This design was run with modified .lib files in place of the original ASAP7 PDK's. Gate delays, capacitances and power were changed (see the excerpt below), so these are not the results of the original ASAP7. The PDK's .lef, .gds and wire RC files are unchanged.

$ cat config.mk
export PLATFORM = asap7
export DESIGN_NAME = patch_scheduler
export DESIGN_NICKNAME = d
export VERILOG_FILES = /design/src/rtl/rconv_pkg.sv /design/src/rtl/patch_scheduler_axis_stepper.sv /design/src/rtl/patch_scheduler.sv
export SDC_FILE = /design/constraint.sdc
export NUM_CORES = 1
export LEC_CHECK = 0
export ABC_AREA = 1
export BUFFER_PORTS_ARGS = -buffer_cell BUFx2_ASAP7_75t_R
export CORE_MARGIN = 1.5
export CORE_UTILIZATION = 59
export CORNER = TC
export DETAILED_ROUTE_END_ITERATION = 6
export GPL_ROUTABILITY_DRIVEN = 1
export PLACE_DENSITY = 0.82
export SYNTH_ARGS = -nofsm -noshare
export SYNTH_HDL_FRONTEND = slang
export SYNTH_HIERARCHICAL = 1
export SYNTH_MINIMUM_KEEP_SIZE = 0
export SYNTH_SLANG_ARGS = --single-unit
export TC_NLDM_LIB_FILES = /design/modified/asap7sc7p5t_AO_RVT_TT_nldm_211120.lib /design/modified/asap7sc7p5t_INVBUF_RVT_TT_nldm_220122.lib /design/modified/asap7sc7p5t_OA_RVT_TT_nldm_211120.lib /design/modified/asap7sc7p5t_SIMPLE_RVT_TT_nldm_211120.lib /design/modified/asap7sc7p5t_SEQ_RVT_TT_nldm_220123.lib
$ cat constraint.sdc
# times in ps, capacitances in fF
create_clock -name clk -period 525 [get_ports clk]
set_clock_uncertainty 5 [all_clocks]
set_input_delay 157.5 -clock clk [delete_from_list [all_inputs] [get_ports clk]]
set_output_delay 157.5 -clock clk [all_outputs]
set_load 2 [all_outputs]
$ cat src/rtl/rconv_pkg.sv
// Shared types and constants for the convolution front-end: scheduler states,
// legal patch sizes and the row batching used to split row_idx into cycle_counts/k.
package rconv_pkg;

    typedef enum logic [1:0] {
        ST_IDLE,
        ST_CFG,
        ST_RUN,
        ST_DONE
    } state_t;

    localparam int ROWS_PER_BATCH = 8;
    localparam int ROW_SHIFT      = $clog2(ROWS_PER_BATCH);

    localparam logic [2:0] PATCH_LEGAL [3] = '{3'd3, 3'd5, 3'd7};

    function automatic logic patch_legal(input logic [2:0] p);
        logic ok;
        ok = 1'b0;
        for (int i = 0; i < 3; i++) begin
            if (p == PATCH_LEGAL[i]) ok = 1'b1;
        end
        return ok;
    endfunction

    // Coordinate width able to hold 0..n inclusive.
    function automatic int coord_w(input int n);
        return $clog2(n) + 1;
    endfunction

endpackage

$ cat src/rtl/patch_scheduler_axis_stepper.sv
// One sweep axis: advances a patch coordinate by stride and flags when the next
// step would pass the last legal origin, in which case the coordinate wraps to 0.
module axis_stepper
    import rconv_pkg::*;
#(
    parameter int W = 6
) (
    input  logic [W-1:0] pos,
    input  logic [W-1:0] lim,
    input  logic [2:0]   stride,
    input  logic         step,
    input  logic         clear,
    output logic [W-1:0] pos_next,
    output logic         wrap
);

    // One bit wider than the coordinate so pos+stride can never alias.
    logic [W:0] sum;

    assign sum  = {1'b0, pos} + (W+1)'(stride);
    assign wrap = sum > {1'b0, lim};

    always_comb begin
        pos_next = pos;
        if (clear) begin
            pos_next = '0;
        end else if (step) begin
            pos_next = wrap ? '0 : sum[W-1:0];
        end
    end

endmodule

$ cat src/rtl/patch_scheduler.sv
// Sweeps every legal patch origin of a latched convolution config in row-major
// order and hands each position to addr_gen over a valid/ready handshake.
module patch_scheduler
    import rconv_pkg::*;
#(
    parameter int  WIDTH  = 32,
    parameter int  HEIGHT = 32,
    localparam int CW     = coord_w(WIDTH),
    localparam int CH     = coord_w(HEIGHT)
) (
    input  logic          clk,
    input  logic          rst,
    input  logic          start,
    input  logic          abort,
    input  logic [2:0]    patch_size,
    input  logic [2:0]    stride,
    input  logic [CW-1:0] image_width,
    input  logic [CH-1:0] image_height,
    input  logic          out_ready,
    output logic          out_valid,
    output logic [CW-1:0] xcor,
    output logic [CH-1:0] ycor,
    output logic [5:0]    cycle_counts,
    output logic [2:0]    k,
    output logic          last_in_row,
    output logic          last,
    output logic          busy,
    output logic          done,
    output logic          cfg_err
);

    state_t        state, state_next;
    logic [2:0]    patch_q, stride_q;
    logic [CW-1:0] width_q, xlim_q, x_q, x_next;
    logic [CH-1:0] height_q, ylim_q, y_q, y_next, row_q;
    logic          x_wrap, y_wrap;
    logic          cfg_bad, accept, run_clear;

    assign cfg_bad = !patch_legal(patch_q) || (stride_q == 3'd0) ||
                     (CW'(patch_q) > width_q) || (CH'(patch_q) > height_q);

    assign accept    = (state == ST_RUN) && out_ready && !abort;
    assign run_clear = (state == ST_CFG);

    axis_stepper #(.W(CW)) u_x_step (
        .pos      (x_q),
        .lim      (xlim_q),
        .stride   (stride_q),
        .step     (accept),
        .clear    (run_clear),
        .pos_next (x_next),
        .wrap     (x_wrap)
    );

    // y only moves when x has run off the end of its row.
    axis_stepper #(.W(CH)) u_y_step (
        .pos      (y_q),
        .lim      (ylim_q),
        .stride   (stride_q),
        .step     (accept && x_wrap),
        .clear    (run_clear),
        .pos_next (y_next),
        .wrap     (y_wrap)
    );

    always_ff @(posedge clk) begin
        if (rst) begin
            state    <= ST_IDLE;
            patch_q  <= '0;
            stride_q <= '0;
            width_q  <= '0;
            height_q <= '0;
            xlim_q   <= '0;
            ylim_q   <= '0;
            x_q      <= '0;
            y_q      <= '0;
            row_q    <= '0;
        end else begin
            state <= state_next;
            if (state == ST_IDLE && start && !abort) begin
                patch_q  <= patch_size;
                stride_q <= stride;
                width_q  <= image_width;
                height_q <= image_height;
            end
            if (state == ST_CFG) begin
                xlim_q <= width_q - CW'(patch_q);
                ylim_q <= height_q - CH'(patch_q);
                row_q  <= '0;
            end else if (accept && x_wrap && !y_wrap) begin
                row_q <= row_q + 1'b1;
            end
            x_q <= x_next;
            y_q <= y_next;
        end
    end

    always_comb begin
        state_next = state;
        out_valid  = 1'b0;
        busy       = 1'b0;
        done       = 1'b0;
        cfg_err    = 1'b0;
        unique case (state)
            ST_IDLE: begin
                if (start) state_next = ST_CFG;
            end
            ST_CFG: begin
                busy       = 1'b1;
                cfg_err    = cfg_bad;
                state_next = cfg_bad ? ST_IDLE : ST_RUN;
            end
            ST_RUN: begin
                busy      = 1'b1;
                out_valid = 1'b1;
                if (accept && x_wrap && y_wrap) state_next = ST_DONE;
            end
            ST_DONE: begin
                busy       = 1'b1;
                done       = 1'b1;
                state_next = ST_IDLE;
            end
            default: state_next = ST_IDLE;
        endcase
        if (abort) state_next = ST_IDLE;
    end

    // Position fields are forced to zero whenever no beat is being offered.
    assign xcor         = out_valid ? CW'(x_q + 1'b1) : '0;
    assign ycor         = out_valid ? y_q : '0;
    assign cycle_counts = out_valid ? 6'((row_q >> ROW_SHIFT) + 1'b1) : '0;
    assign k            = out_valid ? row_q[ROW_SHIFT-1:0] : '0;
    assign last_in_row  = out_valid && x_wrap;
    assign last         = out_valid && x_wrap && y_wrap;

endmodule

$ cat asap7_excerpts/config.mk
# From asap7/config.mk (excerpt)
# The design's config.mk overrides what is set with ?=.
export DONT_USE_CELLS          = *x1p*_ASAP7* *xp*_ASAP7*
export DONT_USE_CELLS          += SDF* ICG*
export IO_PLACER_H             ?= M4
export IO_PLACER_V             ?= M5
export MIN_ROUTING_LAYER       ?= M2
export MIN_CLK_ROUTING_LAYER   ?= M4
export MAX_ROUTING_LAYER       ?= M7
$ cat asap7_excerpts/tech.lef
# From asap7/lef/asap7_tech_1x_201209.lef (excerpt)
LAYER M1
  TYPE ROUTING ;
  DIRECTION VERTICAL ;
  PITCH 0.036 ;
  WIDTH 0.018 ;
END M1
LAYER M2
  TYPE ROUTING ;
  DIRECTION HORIZONTAL ;
  WIDTH 0.018 ;
  PITCH 0.045 0.036 ;
END M2
LAYER M3
  TYPE ROUTING ;
  DIRECTION VERTICAL ;
  PITCH 0.036 ;
  WIDTH 0.018 ;
END M3
LAYER M4
  TYPE ROUTING ;
  DIRECTION HORIZONTAL ;
  PITCH 0.048 ;
  WIDTH 0.024 ;
END M4
LAYER M5
  TYPE ROUTING ;
  DIRECTION VERTICAL ;
  PITCH 0.048 ;
  WIDTH 0.024 ;
END M5
LAYER M6
  TYPE ROUTING ;
  DIRECTION HORIZONTAL ;
  PITCH 0.064 ;
  WIDTH 0.032 ;
END M6
LAYER M7
  TYPE ROUTING ;
  DIRECTION VERTICAL ;
  PITCH 0.064 ;
  WIDTH 0.032 ;
  TYPE ROUTING ;
  DIRECTION VERTICAL ;
END M7
# From asap7/lef/asap7sc7p5t_28_R_1x_220121a.lef (excerpt)
SITE asap7sc7p5t
  CLASS CORE ;
  SIZE 0.054 BY 0.270 ;
END asap7sc7p5t
$ cat asap7_excerpts/setRC.tcl
# From asap7/setRC.tcl (excerpt)
# Resistance in kohm and capacitance in fF, per um of wire. Final timing uses extracted values instead.
set_layer_rc -layer M2 -resistance 4.62311E-02 -capacitance 1.84542E-01
set_layer_rc -layer M3 -resistance 3.63251E-02 -capacitance 1.53955E-01
set_layer_rc -layer M4 -resistance 2.03083E-02 -capacitance 1.89434E-01
set_layer_rc -layer M5 -resistance 1.93005E-02 -capacitance 1.71593E-01
set_layer_rc -layer M6 -resistance 1.18619E-02 -capacitance 1.76146E-01
set_layer_rc -layer M7 -resistance 1.25311E-02 -capacitance 1.47030E-01
set_wire_rc -signal -resistance 3.23151E-02 -capacitance 1.73323E-01
set_wire_rc -clock -resistance 5.13971E-02 -capacitance 1.44549E-01
$ cat asap7_excerpts/modified/cells.lib
/* modified .lib (not the original values) */
/* Excerpt of the modified library that the flow read. Cells: for some kinds of gate, the type with
   the most total area after synthesis of run 1. It also covers part of the worst setup path after
   synthesis of run 1. Some of that path's arcs have their delay table, with only the index points
   near the path's slews and loads. Further tables are examples, with their first few index points
   only. All files have the units and conditions of the first. Everything else is left out. */
/* /design/modified/asap7sc7p5t_AO_RVT_TT_nldm_211120.lib (modified) */
library (asap7sc7p5t_AO_RVT_TT_nldm_211120) {
  delay_model : table_lookup;
  capacitive_load_unit (1,ff);
  leakage_power_unit : "1pW";
  time_unit : "1ps";
  voltage_unit : "1V";
  input_threshold_pct_fall : 50;
  input_threshold_pct_rise : 50;
  nom_voltage : 0.7;
  output_threshold_pct_fall : 50;
  output_threshold_pct_rise : 50;
  slew_lower_threshold_pct_fall : 10;
  slew_lower_threshold_pct_rise : 10;
  slew_upper_threshold_pct_fall : 90;
  slew_upper_threshold_pct_rise : 90;
  lu_table_template (delay_template_7x7_x1) {
    variable_1 : input_net_transition;
    variable_2 : total_output_net_capacitance;
  }
  cell (AO21x1_ASAP7_75t_R) {
    area : 0.08748;
    pin (Y) {
      direction : output;
      function : "(A1 * A2) + (B)";
      timing () {
        related_pin : "A1";
        timing_sense : positive_unate;
        timing_type : combinational;
        cell_fall (delay_template_7x7_x1) {
          index_1 ("5, 10, 20, 40");
          index_2 ("0.72, 1.44");
          values ( \
            "15.5654, 17.9653", \
            "16.7231, 19.1261", \
            "19.2976, 21.6912", \
            "23.6365, 26.1116" \
          );
        }
      }
    }
    pin (A1) {
      direction : input;
      capacitance : 0.806236;
    }
    pin (A2) {
      direction : input;
      capacitance : 0.826529;
    }
    pin (B) {
      direction : input;
      capacitance : 0.827569;
    }
  }
  cell (AOI21x1_ASAP7_75t_R) {
    area : 0.11664;
    leakage_power () {
      value : 90.1409;
    }
    pin (Y) {
      direction : output;
      function : "(!A1 * !B) + (!A2 * !B)";
    }
    pin (A1) {
      direction : input;
      capacitance : 1.61315;
    }
    pin (A2) {
      direction : input;
      capacitance : 1.39677;
    }
    pin (B) {
      direction : input;
      capacitance : 1.64484;
    }
  }
}
/* /design/modified/asap7sc7p5t_INVBUF_RVT_TT_nldm_220122.lib (modified) */
library (asap7sc7p5t_INVBUF_RVT_TT_nldm_211120) {
  lu_table_template (delay_template_7x7_x1) {
    variable_1 : input_net_transition;
    variable_2 : total_output_net_capacitance;
  }
  power_lut_template (power_template_7x7_x1) {
    variable_1 : input_transition_time;
    variable_2 : total_output_net_capacitance;
  }
  cell (BUFx2_ASAP7_75t_R) {
    area : 0.0729;
    leakage_power () {
      value : 94.1339;
    }
    pin (Y) {
      direction : output;
      function : "A";
      timing () {
        related_pin : "A";
        timing_sense : positive_unate;
        timing_type : combinational;
        cell_rise (delay_template_7x7_x1) {
          index_1 ("5, 10");
          index_2 ("1.44, 2.88");
          values ( \
            "10.4549, 12.5018", \
            "11.5523, 13.5562" \
          );
        }
      }
    }
    pin (A) {
      direction : input;
      capacitance : 0.619764;
    }
  }
  cell (INVx1_ASAP7_75t_R) {
    area : 0.04374;
    leakage_power () {
      value : 24.0446;
    }
    pin (Y) {
      direction : output;
      function : "!A";
      timing () {
        related_pin : "A";
        timing_sense : negative_unate;
        timing_type : combinational;
        cell_fall (delay_template_7x7_x1) {
          index_1 ("40, 80");
          index_2 ("0.72, 1.44, 2.88");
          values ( \
            "13.5344, 18.1791, 25.0749", \
            "17.7047, 24.1923, 33.8605" \
          );
        }
      }
      internal_power () {
        related_pin : "A";
        rise_power (power_template_7x7_x1) {
          index_1 ("5, 10");
          index_2 ("0.72, 1.44, 2.88");
          values ( \
            "0.170206, 0.17466, 0.177668", \
            "0.162732, 0.166933, 0.16822" \
          );
        }
      }
    }
    pin (A) {
      direction : input;
      capacitance : 0.805906;
    }
  }
}
/* /design/modified/asap7sc7p5t_OA_RVT_TT_nldm_211120.lib (modified) */
library (asap7sc7p5t_OA_RVT_TT_nldm_211120) {
  lu_table_template (delay_template_7x7_x1) {
    variable_1 : input_net_transition;
    variable_2 : total_output_net_capacitance;
  }
  cell (OA21x2_ASAP7_75t_R) {
    area : 0.10206;
    leakage_power () {
      value : 67.5724;
    }
    pin (Y) {
      direction : output;
      function : "(A1 * B) + (A2 * B)";
    }
    pin (A1) {
      direction : input;
      capacitance : 0.565778;
    }
    pin (A2) {
      direction : input;
      capacitance : 0.596589;
    }
    pin (B) {
      direction : input;
      capacitance : 0.584107;
    }
  }
  cell (OAI21x1_ASAP7_75t_R) {
    area : 0.11664;
    pin (Y) {
      direction : output;
      function : "(!A1 * !A2) + (!B)";
      timing () {
        related_pin : "A1";
        timing_sense : negative_unate;
        timing_type : combinational;
        cell_rise (delay_template_7x7_x1) {
          index_1 ("5, 10");
          index_2 ("0.72, 1.44");
          values ( \
            "9.29844, 11.8633", \
            "10.6637, 13.2543" \
          );
        }
      }
    }
    pin (A1) {
      direction : input;
      capacitance : 1.13465;
    }
    pin (A2) {
      direction : input;
      capacitance : 0.971547;
    }
    pin (B) {
      direction : input;
      capacitance : 1.2757;
    }
  }
}
/* /design/modified/asap7sc7p5t_SIMPLE_RVT_TT_nldm_211120.lib (modified) */
library (asap7sc7p5t_SIMPLE_RVT_TT_nldm_211120) {
  lu_table_template (delay_template_7x7_x1) {
    variable_1 : input_net_transition;
    variable_2 : total_output_net_capacitance;
  }
  power_lut_template (power_template_7x7_x1) {
    variable_1 : input_transition_time;
    variable_2 : total_output_net_capacitance;
  }
  cell (AND2x2_ASAP7_75t_R) {
    area : 0.08748;
    leakage_power () {
      value : 103.352;
    }
    pin (Y) {
      direction : output;
      function : "(A * B)";
    }
    pin (A) {
      direction : input;
      capacitance : 0.65249;
    }
    pin (B) {
      direction : input;
      capacitance : 0.710535;
    }
  }
  cell (AND3x1_ASAP7_75t_R) {
    area : 0.08748;
    pin (Y) {
      direction : output;
      function : "(A * B * C)";
      timing () {
        related_pin : "B";
        timing_sense : positive_unate;
        timing_type : combinational;
        cell_rise (delay_template_7x7_x1) {
          index_1 ("20, 40, 80");
          index_2 ("1.44, 2.88");
          values ( \
            "24.0637, 29.2185", \
            "27.2807, 32.5141", \
            "31.971, 37.3026" \
          );
        }
      }
    }
    pin (A) {
      direction : input;
      capacitance : 0.796169;
    }
    pin (B) {
      direction : input;
      capacitance : 0.74657;
    }
    pin (C) {
      direction : input;
      capacitance : 0.745591;
    }
  }
  cell (FAx1_ASAP7_75t_R) {
    area : 0.20412;
    leakage_power () {
      value : 118.826;
    }
    pin (CON) {
      direction : output;
      function : "(!A * !B) + (!A * !CI) + (!B * !CI)";
    }
    pin (SN) {
      direction : output;
      function : "(A * B * !CI) + (A * !B * CI) + (!A * B * CI) + (!A * !B * !CI)";
      timing () {
        related_pin : "A";
        timing_sense : non_unate;
        timing_type : combinational;
        cell_rise (delay_template_7x7_x1) {
          index_1 ("10, 20, 40");
          index_2 ("2.88, 5.76, 11.52");
          values ( \
            "49.3737, 82.9429, 149.967", \
            "51.0545, 84.6872, 151.653", \
            "53.9821, 87.8275, 154.931" \
          );
        }
      }
    }
    pin (A) {
      direction : input;
      capacitance : 2.08273;
    }
    pin (B) {
      direction : input;
      capacitance : 2.27625;
    }
    pin (CI) {
      direction : input;
      capacitance : 1.70368;
    }
  }
  cell (NAND2x1_ASAP7_75t_R) {
    area : 0.08748;
    leakage_power () {
      value : 40.1436;
    }
    pin (Y) {
      direction : output;
      function : "(!A) + (!B)";
      timing () {
        related_pin : "B";
        timing_sense : negative_unate;
        timing_type : combinational;
        cell_rise (delay_template_7x7_x1) {
          index_1 ("40, 80");
          index_2 ("2.88, 5.76, 11.52");
          values ( \
            "26.5987, 37.2164, 57.4956", \
            "36.2105, 49.7354, 70.6561" \
          );
        }
      }
    }
    pin (A) {
      direction : input;
      capacitance : 1.12881;
    }
    pin (B) {
      direction : input;
      capacitance : 1.12898;
    }
  }
  cell (NOR2x1_ASAP7_75t_R) {
    area : 0.08748;
    leakage_power () {
      value : 64.8296;
    }
    pin (Y) {
      direction : output;
      function : "(!A * !B)";
      timing () {
        related_pin : "B";
        timing_sense : negative_unate;
        timing_type : combinational;
        cell_rise (delay_template_7x7_x1) {
          index_1 ("10, 20, 40");
          index_2 ("0.72, 1.44, 2.88");
          values ( \
            "7.28509, 9.54705, 13.7793", \
            "9.20843, 11.8689, 16.2172", \
            "11.7567, 15.3104, 20.8955" \
          );
        }
      }
      internal_power () {
        related_pin : "B";
        rise_power (power_template_7x7_x1) {
          index_1 ("5, 10, 20");
          index_2 ("0.72, 1.44, 2.88");
          values ( \
            "0.287382, 0.293014, 0.297061", \
            "0.278271, 0.286937, 0.289341", \
            "0.272015, 0.276633, 0.281764" \
          );
        }
      }
    }
    pin (A) {
      direction : input;
      capacitance : 1.1015;
    }
    pin (B) {
      direction : input;
      capacitance : 1.1189;
    }
  }
  cell (OR3x1_ASAP7_75t_R) {
    area : 0.08748;
    leakage_power () {
      value : 45.4418;
    }
    pin (Y) {
      direction : output;
      function : "(A) + (B) + (C)";
      timing () {
        related_pin : "A";
        timing_sense : positive_unate;
        timing_type : combinational;
        cell_rise (delay_template_7x7_x1) {
          index_1 ("5, 10");
          index_2 ("0.72, 1.44");
          values ( \
            "11.1759, 13.7466", \
            "12.5835, 15.1493" \
          );
        }
      }
    }
    pin (A) {
      direction : input;
      capacitance : 0.786707;
    }
    pin (B) {
      direction : input;
      capacitance : 0.735572;
    }
    pin (C) {
      direction : input;
      capacitance : 0.735953;
    }
  }
  cell (TIELOx1_ASAP7_75t_R) {
    area : 0.04374;
    leakage_power () {
      value : 0.678792;
    }
    pin (L) {
      direction : output;
      function : "0";
    }
  }
  cell (XNOR2x2_ASAP7_75t_R) {
    area : 0.16038;
    leakage_power () {
      value : 101.711;
    }
    pin (Y) {
      direction : output;
      function : "(A * B) + (!A * !B)";
      timing () {
        related_pin : "A";
        timing_sense : positive_unate;
        timing_type : combinational;
        when : "B";
        cell_rise (delay_template_7x7_x1) {
          index_1 ("5, 10, 20");
          index_2 ("1.44, 2.88, 5.76");
          values ( \
            "23.9082, 27.943, 34.8722", \
            "25.1688, 29.2031, 36.1336", \
            "27.6232, 31.6442, 38.5489" \
          );
        }
      }
    }
    pin (A) {
      direction : input;
      capacitance : 1.21582;
    }
    pin (B) {
      direction : input;
      capacitance : 1.17544;
    }
  }
}
/* /design/modified/asap7sc7p5t_SEQ_RVT_TT_nldm_220123.lib (modified) */
library (asap7sc7p5t_SEQ_RVT_TT_nldm_220123) {
  lu_table_template (delay_template_7x7) {
    variable_1 : input_net_transition;
    variable_2 : total_output_net_capacitance;
  }
  power_lut_template (passive_power_template_7x1) {
    variable_1 : input_transition_time;
  }
  cell (DFFHQNx1_ASAP7_75t_R) {
    area : 0.2916;
    leakage_power () {
      value : 107.976;
    }
    pin (QN) {
      direction : output;
      function : "IQN";
      timing () {
        related_pin : "CLK";
        timing_sense : non_unate;
        timing_type : rising_edge;
        cell_fall (delay_template_7x7) {
          index_1 ("5, 10");
          index_2 ("1.44, 2.88");
          values ( \
            "33.9215, 39.4931", \
            "35.0856, 40.6577" \
          );
        }
      }
    }
    pin (CLK) {
      direction : input;
      capacitance : 0.674125;
      internal_power () {
        when : "(!D * !QN)";
        fall_power (passive_power_template_7x1) {
          index_1 ("5, 10, 20");
          values ( \
            "0.487761, 0.484844, 0.47983" \
          );
        }
      }
    }
    pin (D) {
      direction : input;
      capacitance : 0.793527;
    }
    ff (IQN,IQNN) {
      clocked_on : "CLK";
      next_state : "!D";
    }
  }
}
The following results are with the modified .lib, not the original.
## Use of the excerpt's cells after synthesis of run 1

Cells by type:

| library cell | number | total area (sq um) |
|---|---|---|
| DFFHQNx1 | 50 | 14.580 |
| NOR2x1 | 52 | 4.549 |
| INVx1 | 86 | 3.762 |
| AOI21x1 | 27 | 3.149 |
| NAND2x1 | 33 | 2.887 |
| AO21x1 | 29 | 2.537 |
| AND2x2 | 28 | 2.449 |
| OA21x2 | 22 | 2.245 |
| AND3x1 | 22 | 1.925 |
| OAI21x1 | 13 | 1.516 |
| BUFx2 | 19 | 1.385 |
| FAx1 | 6 | 1.225 |
| XNOR2x2 | 5 | 0.802 |
| OR3x1 | 3 | 0.262 |
| TIELOx1 | 1 | 0.044 |
| types not in the excerpt (18) | 69 | 9.550 |
| total | 465 | 52.867 |

## Worst setup path after synthesis of run 1, arc by arc

OpenSTA, ideal clock, no wires.

| start of the path | value |
|---|---|
| path kind | reg2out |
| launch clock arrival | 0.0 ps |

Arc by arc:

| library cell | pins | edge in and out | input transition (ps) | fanout | output load (fF) | cell delay (ps) | output arrival (ps) |
|---|---|---|---|---|---|---|---|
| DFFHQNx1 | CLK to QN | rise to fall | 0.0 | 2 | 1.53 | 33.1 | 33.1 |
| INVx1 | A to Y | fall to rise | 17.1 | 7 | 6.48 | 34.9 | 68.0 |
| INVx1 | A to Y | rise to fall | 60.2 | 1 | 2.08 | 24.9 | 93.0 |
| FAx1 | A to SN | fall to rise | 28.0 | 3 | 3.37 | 58.0 | 150.9 |
| INVx1 | A to Y | rise to fall | 67.4 | 1 | 0.79 | 17.0 | 167.9 |
| AO21x1 | A1 to Y | fall to fall | 19.7 | 1 | 1.12 | 20.5 | 188.5 |
| OAI21x1 | A1 to Y | fall to rise | 9.9 | 1 | 0.68 | 10.5 | 199.0 |
| MAJx2 | A to Y | rise to rise | 13.5 | 1 | 1.27 | 16.0 | 215.0 |
| OAI21x1 | B to Y | rise to fall | 7.9 | 1 | 1.12 | 9.3 | 224.3 |
| NOR2x1 | B to Y | fall to rise | 12.2 | 1 | 1.40 | 9.9 | 234.2 |
| AOI21x1 | A2 to Y | rise to fall | 13.1 | 7 | 9.98 | 28.6 | 262.9 |
| NAND2x1 | B to Y | fall to rise | 53.9 | 4 | 2.98 | 30.4 | 293.2 |
| AND3x1 | B to Y | rise to rise | 35.2 | 2 | 2.81 | 31.5 | 324.7 |

| end of the path | value |
|---|---|
| arrival | 324.7 ps |
| required time | 362.5 ps |
| slack | 37.8 ps |

The following results are with the modified .lib, not the original.
==> metrics.yaml, run 1 <==
worst_setup_path:
  crit_buf_inv: 2
  path_delay_family: "simple AND/OR/NAND/NOR gates"
  critPathArrivalTime_ps: 348
  r2r-start: "x_q[0]"
  worstSetupStartpointType: "flop"
  max_stage_delay_ps: 51
  cp.depth: 11
  worstPathMaxFanout: 7
  endpoint: "last"
  path_cells: "INVx1 -> NAND2x2 -> NOR2x1 -> OAI21x1 -> NOR3x1 -> AND2x4 -> OAI21x1 -> NAND2x2 -> NAND2x1 -> AND3x1 -> BUFx2"
  crit_slowest_cell: "DFFHQNx1"
  startpoint: "x_q[0]"
  r2r-end: "y_q[5]"
  r2r_setup_slack_ps: 97
  rr_worst_depth: 17
  crit_required_ps: 363
  crit_type: "reg -> out"
  critPathCaptureType: "primary output"
clocking:
  cts_tree: "done"
  cts_hold_buffers: 0
  cts_root_buffer: "BUFx2"
  path_clk_slew_ps: 41
  h-tree-depth: 2
  cts.sinks: 50
  clk_latency_ps: 43
  clockBufferDepth: 2
  numCtsBuffers: 5
finish:
  nets: 537
  final_cells: 577
  antenna-diode-count: 0
  drive_gt1_frac: 0.3222
  area_delta_synth_final_pct: 10.29
power_and_ir_drop:
  power.total_mw: 0.2289
  power.leakage_nw: 30.67
  p_per_area_mw_per_mm2: 3926
  ir_worst_vdd_mv: 1.789
timing:
  fmax_mhz: 1960
  fin_tns_setup_ps: 0
  period_share: 0.9720
  min_period_ps: 510.3
  rsz0062_at_grt: "false"
  worst_pin_slew_ps: 198.2
  slew_headroom: 0.3807
  drv_slew: 0
  setup_viol: 0
  hold_violations: 0
synthesis:
  syn_inst: 465
  syn_avg_cell_area_um2: 0.1137
  yosysMostFrequentCell: "INVx1"
  synth-seq-cells: 50
  synth.yosys.seq_area_share: 0.2758
  synth_top_cell_area_share: 0.2758
  ys.flop_type: "DFFHQNx1"
  synth_common_cells: "INVx1, NOR2x1, DFFHQNx1"
  synth_top_area_cell: "DFFHQNx1"
  ys_warn_count: 34
  synthArstFlopShare: 0
  synth_area_um2: 52.87
  synthDistinctLibCells: 33
  synthTopCellsByArea: "DFFHQNx1, NOR2x1, INVx1"
route:
  drtPass1Iterations: 3
  remaining_drc_errors: 0
  drt_iter0_drc: 40
  vias_per_cell: 6.192
  m4_length_um: 93
  wl_per_cell_um: 1.518
  num_vias: 3573
  drt_wl_total_um: 876
  m2_length_um: 343
  drtAntennaViolNets: 0
  m3_length_um: 422
floorplan:
  die_w_um: 12.47
  die_y_um: 12.47
  die_area_um2: 155.4
  fp-row-count: 34
  coreArea_um2: 86.75
  pin_count: 50
  initial_core_util: 0.6094
placed_design:
  hpwl_um: 709.8
  gp_congestion: 0.5469
  place_inst: 568
  io_buffers: 47
global_routing:
  grt_pass1_vias: 3425
  grt_first_pass_wirelength_um: 1494
  grt_usage: 0.07173
  gr-total-overflow: 0
  grt_max_degree: 37
worst_hold_path:
  min_from: "ylim_q[2]"
  hold_path.class: "reg -> reg"
run_status:
  status: "complete, no violations"
run:
  cap_violations: 0
## power by group
| group | switching (mW) | internal, mW | total, mW |
|---|---|---|---|
| logic | 0.0334 | 0.0223 | 0.0558 |
| registers | 0.00378 | 0.0997 | 0.104 |
| clock network | 0.0528 | 0.0168 | 0.0696 |
## how the worst min path moves through the flow
stage                     end  slack (ps)  depth (start not counted)
floorplan           ylim_q[2]          33                          1
global placement    ylim_q[2]          33                          1
detailed placement  ylim_q[2]          34                          1
CTS                 ylim_q[2]          32                          1
global route        ylim_q[2]          34                          1
finish              ylim_q[2]          32                          1
## logic make-up after synthesis
group	share of synthesized area
buffers and inverters	0.1139
other	0.0008274
adders and majority gates	0.04109
and+or+nand+nor	0.3290
xor gates and xnor gates	0.03034
AOI/OAI and AO/OA	0.2090
DFF	0.2758
## cell usage in the layout (no fill, tap or decap)
master        Yosys  layout
OAI21x1          13      13
NAND2x2           5       5
CKINVDCx5p33      0       1
NOR3x1            9       9
AOI21x1          27      27
INVx1            86      82
INVx2             2       6
MAJx3             2       2
AND2x2           28      28
TIELOx1           1       2
NOR2x1           52      52
MAJx2             5       5
BUFx2            19      52
OR3x1             3       3
DFFHQNx1         50      50
FAx1              6       6
INVx5             0       1
NAND3x1          15      15
AO21x1           29      29
AND4x1            1       1
NOR2x2            1       1
AND4x2            1       1
BUFx3             2      10
XOR2x2            5       5
INVx4             2       3
OR2x2             1       1
AOI221x1          1       1
INVx3             2       2
OA211x2          12      12
NAND2x1          33      33
AND3x1           22      22
OA21x2           22      22
AND2x4            2       2
XNOR2x2           5       5
## state kept, by name, summed over array words and instances (netlist names)
signal and cells:
ylim_q 6, height_q 6, state 2, row_q 6
xlim_q 6, x_q 6, stride_q 3, y_q 6
width_q 6, patch_q 3
## layer usage
layer | global-route usage | vias to the layer above | part of all wire
M7 | 0 | - | 0
M6 | 0 | 0 | 0
M5 | 0.01340 | 0 | 0.018
M4 | 0.02553 | 14 | 0.11
M3 | 0.1491 | 149 | 0.48
M2 | 0.1592 | 1880 | 0.39
M1 | - | 1530 | -
## stage by stage
stage / hold WS [ps] / utilization / area (µm²) / setup WS [ps]
after floorplan: 32.64 / - / 52.91 / 37.82
after global placement: 33.45 / 0.6603 / 57.28 / 46.53
after global routing: 34.23 / 0.6721 / 58.31 / 0.1697
after CTS: 32.17 / 0.6714 / 58.25 / 3.091
after detailed placement: 33.78 / 0.6603 / 57.28 / 40.65
final: 31.91 / 0.6721 / 58.31 / 14.70
## cell type report
cell class,count,area [µm²]
Clock buffer,5,0.3645
Tie cell,2,0.08748
Fill cell,482,28.45
Inverter,92,4.257
Timing Repair Buffer,57,4.301
Tap cell,68,1.983
Sequential cell,50,14.58
Multi-Input combinational cell,300,32.22
Clock inverter,3,0.5103
## timing repair
item,CTS,global route
setup buffers,1,0
endpoints found under the hold margin,0,0
endpoints found under the setup margin,2,2
resized for setup,0,4
pin swaps,1,0
Note: power is estimated with default switching activity, not from simulation.
==> run 2, diff against run 1 <==
- CORE_ASPECT_RATIO: not set -> 2
- CORE_UTILIZATION: 59 -> 60
- PLACE_DENSITY: 0.82 -> 0.84
- SYNTH_HIERARCHICAL: 1 -> not set
- SYNTH_MINIMUM_KEEP_SIZE: 0 -> not set
- clock period: 525 -> 661 ps (I/O delays scaled with it)
The following results are with the modified .lib, not the original.
==> run 2 against run 1 <==
Effect of this change:
- register-to-register slack improved by 190 ps
- final area decreased by 5.4%
- highest routed layer unchanged
- sequential power down 20%
- die area is 3.0% lower
==> metrics.yaml, run 2 <==
run:
  cap_violations: 0
synthesis:
  synth_top_cell_area_share: 0.2907
  synth-seq-cells: 50
  synth_top_area_cell: "DFFHQNx1"
  ys.flop_type: "DFFHQNx1"
  syn_inst: 401
  yosysMostFrequentCell: "DFFHQNx1"
  synth_common_cells: "DFFHQNx1, NOR2x1, INVx1"
  synthTopCellsByArea: "DFFHQNx1, NOR2x1, AOI21x1"
  synth_area_um2: 50.16
  synthDistinctLibCells: 35
  synthArstFlopShare: 0
  ys_warn_count: 1
  synth.yosys.seq_area_share: 0.2907
  syn_avg_cell_area_um2: 0.1251
clocking:
  numCtsBuffers: 5
  cts_setup_buffers: 0
  cts_root_buffer: "BUFx4"
  post_cts_resized: 0
  cts_hold_buffers: 0
  clk_latency_ps: 38
  path_clk_slew_ps: 20
  clockBufferDepth: 2
  cts_tree: "done"
  cts.sinks: 50
  h-tree-depth: 2
worst_setup_path:
  max_stage_delay_ps: 71
  crit_type: "reg -> out"
  worstPathMaxFanout: 9
  r2r_setup_slack_ps: 283
  critPathCaptureType: "primary output"
  worstSetupStartpointType: "flop"
  critPathArrivalTime_ps: 380
  crit_slowest_cell: "FAx1"
  path_cells: "INVx1 -> NAND2x1 -> FAx1 -> OA21x2 -> AO22x1 -> MAJx2 -> OR2x2 -> AOI21x1 -> INVx2 -> AND3x1 -> BUFx2"
  crit_required_ps: 458
global_routing:
  grt_max_degree: 30
  grt_pass1_vias: 3199
  grt_first_pass_wirelength_um: 1458
  gr-total-overflow: 0
  grt_usage: 0.07598
floorplan:
  die_y_um: 15.93
  initial_core_util: 0.6151
  pin_count: 50
  coreArea_um2: 81.55
  die_area_um2: 150.7
  fp-row-count: 47
  die_w_um: 9.464
placed_design:
  hpwl_um: 728.3
  gp_congestion: 0.5628
  io_buffers: 47
power_and_ir_drop:
  p_switching_mw: 0.06393
  intPower_mw: 0.1292
  power.leakage_nw: 27.20
  p_per_area_mw_per_mm2: 3500
  ir_worst_vdd_mv: 1.702
  power_frac_seq: 0.432
  p_comb_frac: 0.196
  p_clk_frac: 0.372
  swShare: 0.3310
timing:
  drv_slew: 0
  period_share: 0.8826
  min_period_ps: 583.4
  slew_headroom: 0.2171
  hold_violations: 0
  worst_pin_slew_ps: 250.5
  whs_ps: 36.27
  setup_viol: 0
  rsz0062_at_grt: "false"
  fmax_mhz: 1714
  fin_tns_setup_ps: 0
run_status:
  status: "complete, no violations"
route:
  m3_length_um: 522
  drt_iter0_drc: 51
  remaining_drc_errors: 0
  num_vias: 3292
  drtPass1Iterations: 4
  m2_length_um: 293
  drtAntennaViolNets: 0
  wl_per_cell_um: 1.719
  m4_length_um: 65
  vias_per_cell: 6.247
  drt_wl_total_um: 906
finish:
  nets: 462
  layout_common_cells: "DFFHQNx1, NOR2x1, INVx1, BUFx2, AOI21x1"
  final_common_cell: "DFFHQNx1"
  area_delta_synth_final_pct: 10.03
  antenna-diode-count: 0
  drive_gt1_frac: 0.3303
worst_hold_path:
  hold_path.class: "reg -> reg"
run 2: changes by cell type after synthesis, sizes merged, moves of 3 or more:
cell   change
NAND2     -14
AO21       -5
OR4        +7
MAJ        -4
OR3        +5
INV       -40
AND2      -12
XOR2       +7
OA211      -3
NOR3       -6
AOI21      +4
BUF        +5
OA21       -5
NAND3      -5
run 2: critical path: cells and delay by family (launching register included):
kind	cells	cell delay, ps
adder cells (fa/ha/maj)	2	88
AO/OA/AOI/OAI	3	72
buffers and inverters	3	66
flip-flops	1	58
AND/OR/NAND/NOR	3	58
run 2: kinds of logic after synthesis:
| kind of cell | synth area share |
|---|---|
| xor gates and xnor gates | 0.05756 |
| other | 0.0008721 |
| buffers and inverters | 0.09622 |
| AOI/OAI and AO/OA | 0.2186 |
| adders and majority gates | 0.03634 |
| and+or+nand+nor | 0.2997 |
| DFF | 0.2907 |
run 2: path summary, 6_finish.rpt:
kind | from | end | cells after the start
min | ylim_q[2] | ylim_q[2] | 1
min reg2reg | ylim_q[2] | ylim_q[2] | 1
max reg2reg | state[0] | y_q[3] | 8
max | stride_q[0] | last | 11
run 2: per-layer routing:
metal / vias up / GRT usage / share of wire
M6: 0 / 0 / 0
M1: 1336 / - / -
M4: 24 / 0.01883 / 0.072
M5: 0 / 0.02049 / 0.028
M7: - / 0 / 0
M2: 1777 / 0.1360 / 0.32
M3: 155 / 0.1863 / 0.58
run 2: through the flow:
| step | instances | worst slack, ps | instance area [µm²] | util | power (mW) |
|---|---|---|---|---|---|
| global route | 527 | 66.30 | 55.19 | 0.6767 | 0.1975 |
| floorplan | 402 | 162.7 | 50.20 | - | 0.1206 |
| global placement | 519 | 125.6 | 54.15 | 0.6640 | 0.1240 |
| detailed placement | 519 | 119.9 | 54.15 | 0.6640 | 0.1244 |
| finish | 527 | 77.61 | 55.19 | 0.6767 | 0.1932 |
| CTS | 527 | 77.41 | 55.19 | 0.6767 | 0.1940 |
run 2: cell type report:
type | count | area [µm²]
clock buffers | 8 | 1.035
fillers | 460 | 26.36
inverters | 52 | 2.347
multi-input cells | 271 | 30.71
flip-flops and latches | 50 | 14.58
well taps | 94 | 2.741
tie cells | 2 | 0.08748
repair buffers | 50 | 3.689
run 2: power groups by stage:
| stage | clock [mW] | sequential, mW | combinational (mW) |
|---|---|---|---|
| 3_3_place_gp | 0 | 0.0864 | 0.0375 |
| 5_1_grt | 0.0744 | 0.0836 | 0.0395 |
| 4_1_cts | 0.0725 | 0.0836 | 0.0380 |
| 6_report | 0.0718 | 0.0835 | 0.0379 |
| 3_5_place_dp | 0 | 0.0865 | 0.0379 |
| 2_1_floorplan | 0 | 0.0852 | 0.0354 |
==> run 3, diff against run 2 <==
- CORE_UTILIZATION: 60 -> 56
- PLACE_DENSITY: 0.84 -> 0.79
- TNS_END_PERCENT: not set -> 100
The following results are with the modified .lib, not the original.
==> run 3 against run 2 <==
Effect of this change:
- via count fell by 0.91%
- combinational power barely moved
- first-iteration DRC count rose by 2.0%
- sequential power barely moved
- die area rose by 5.3%
- sequential share of layout area fell by 0.056 points
- critical endpoint unchanged
- largest cell class unchanged
- highest routed layer unchanged
==> metrics.yaml, run 3 (synthesis gave the netlist of run 2 again) <==
run_status:
  status: "complete, no violations"
placed_design:
  post_dp_cell_area_um2: 54.27
  io_buffers: 47
  gp_congestion: 0.5284
  place_inst: 523
  hpwl_um: 721.6
worst_setup_path:
  max_stage_delay_ps: 71
  rr_worst_depth: 8
  r2r-end: "row_q[0]"
  crit_required_ps: 458
  critPathCaptureType: "primary output"
  worstSetupStartpointType: "flop"
  crit_slowest_cell: "FAx1"
  worstPathMaxFanout: 9
  critPathArrivalTime_ps: 381
  crit_type: "reg -> out"
  r2r-start: "state[0]"
  path_cells: "INVx1 -> NAND2x1 -> FAx1 -> OA21x2 -> AO22x1 -> MAJx2 -> OR2x2 -> AOI21x1 -> INVx2 -> AND3x1 -> BUFx2"
  r2r_setup_slack_ps: 287
timing:
  period_share: 0.8839
  rsz0062_at_grt: "false"
  min_period_ps: 584.3
  worst_pin_slew_ps: 247.2
  hold_violations: 0
  setup_viol: 0
  whs_ps: 36.00
  drv_slew: 0
  fmax_mhz: 1712
  fin_tns_setup_ps: 0
  slew_headroom: 0.2276
worst_hold_path:
  hold_end: "ylim_q[2]"
  hold_path.class: "reg -> reg"
  worstHoldPathCells: 1
  min_from: "ylim_q[2]"
route:
  drtAntennaViolNets: 0
  wl_per_cell_um: 1.706
  m4_length_um: 54
  drtPass1Iterations: 4
  drt_iter0_drc: 52
  m2_length_um: 317
  drt_wl_total_um: 906
  vias_per_cell: 6.143
  num_vias: 3262
  m3_length_um: 509
  remaining_drc_errors: 0
clocking:
  path_clk_slew_ps: 23
  h-tree-depth: 2
  cts_setup_buffers: 0
  cts_hold_buffers: 0
  clockBufferDepth: 2
  cts.sinks: 50
  post_cts_resized: 0
  numCtsBuffers: 5
  cts_root_buffer: "BUFx4"
  cts_tree: "done"
  clk_latency_ps: 38
floorplan:
  die_area_um2: 158.8
  die_w_um: 9.691
  fp-row-count: 49
  coreArea_um2: 87.87
  die_y_um: 16.38
  pin_count: 50
  initial_core_util: 0.5708
finish:
  antenna-diode-count: 0
  nets: 462
  final_area_um2: 55.30
  drive_gt1_frac: 0.3303
  area_delta_synth_final_pct: 10.26
  layout_common_cells: "DFFHQNx1, NOR2x1, INVx1, BUFx2, AOI21x1"
  final_common_cell: "DFFHQNx1"
  final_cells: 531
  fin_util: 0.6293
power_and_ir_drop:
  p_comb_frac: 0.205
  swShare: 0.3677
  p_clk_frac: 0.344
  power_frac_seq: 0.451
  p_switching_mw: 0.06801
  intPower_mw: 0.1169
  ir_worst_vdd_mv: 1.652
  power.leakage_nw: 26.89
  p_per_area_mw_per_mm2: 3344
global_routing:
  grt_usage: 0.07025
  grt_pass1_vias: 3116
  grt_first_pass_wirelength_um: 1471
  grt_max_degree: 30
  gr-total-overflow: 0
run:
  cap_violations: 0
## run 3: cell count changes in the layout (fill, tap and decap cells not counted), sizes merged
cell,before,now
BUF,58,56
INV,52,53
CKINVDC,0,1
## run 3: layout make-up
cell class	instances	area [µm²]
multi-input cells	271	30.71
inverters	52	2.347
well taps	98	2.858
tie cells	2	0.08748
clock buffers	6	0.6124
flip-flops and latches	50	14.58
clock inverters	2	0.4228
repair buffers	50	3.689
fillers	504	32.57
## run 3: per-layer routing
layer,vias to the layer above,track usage,share of wire
M1,1335,-,-
M2,1782,0.1329,0.35
M3,123,0.1654,0.56
M4,22,0.01890,0.060
M5,0,0.01945,0.028
M6,0,0,0
M7,-,0,0
## run 3: power by group through the flow
stage,logic [mW],clock network [mW],registers (mW)
global route,0.0395,0.0665,0.0835
CTS,0.0380,0.0641,0.0834
detailed placement,0.0379,0,0.0865
floorplan,0.0354,0,0.0852
global placement,0.0376,0,0.0865
finish,0.0379,0.0637,0.0833
## run 3: critical path, delay by kind of cell, from the launching register on
family	cells	cell delay, ps
adder cells (fa/ha/maj)	2	88
AO/OA/AOI/OAI	3	72
buffers and inverters	3	65
flip-flops	1	59
AND/OR/NAND/NOR	3	58
## run 3: worst max path at each step
| stage | start | end | cells after the start |
|---|---|---|---|
| after detailed placement | stride_q[0] | last | 11 |
| after floorplan | y_q[0] | last | 10 |
| final | stride_q[0] | last | 11 |
| after global routing | stride_q[0] | last | 11 |
| after global placement | stride_q[0] | last | 11 |
| after CTS | stride_q[0] | last | 11 |
## run 3: stage by stage
step	total power, mW	setup WS, ps
global placement	0.1240	124.5
CTS	0.1856	73.95
finish	0.1849	76.72
detailed placement	0.1244	118.0
floorplan	0.1206	162.7
global route	0.1895	63.35
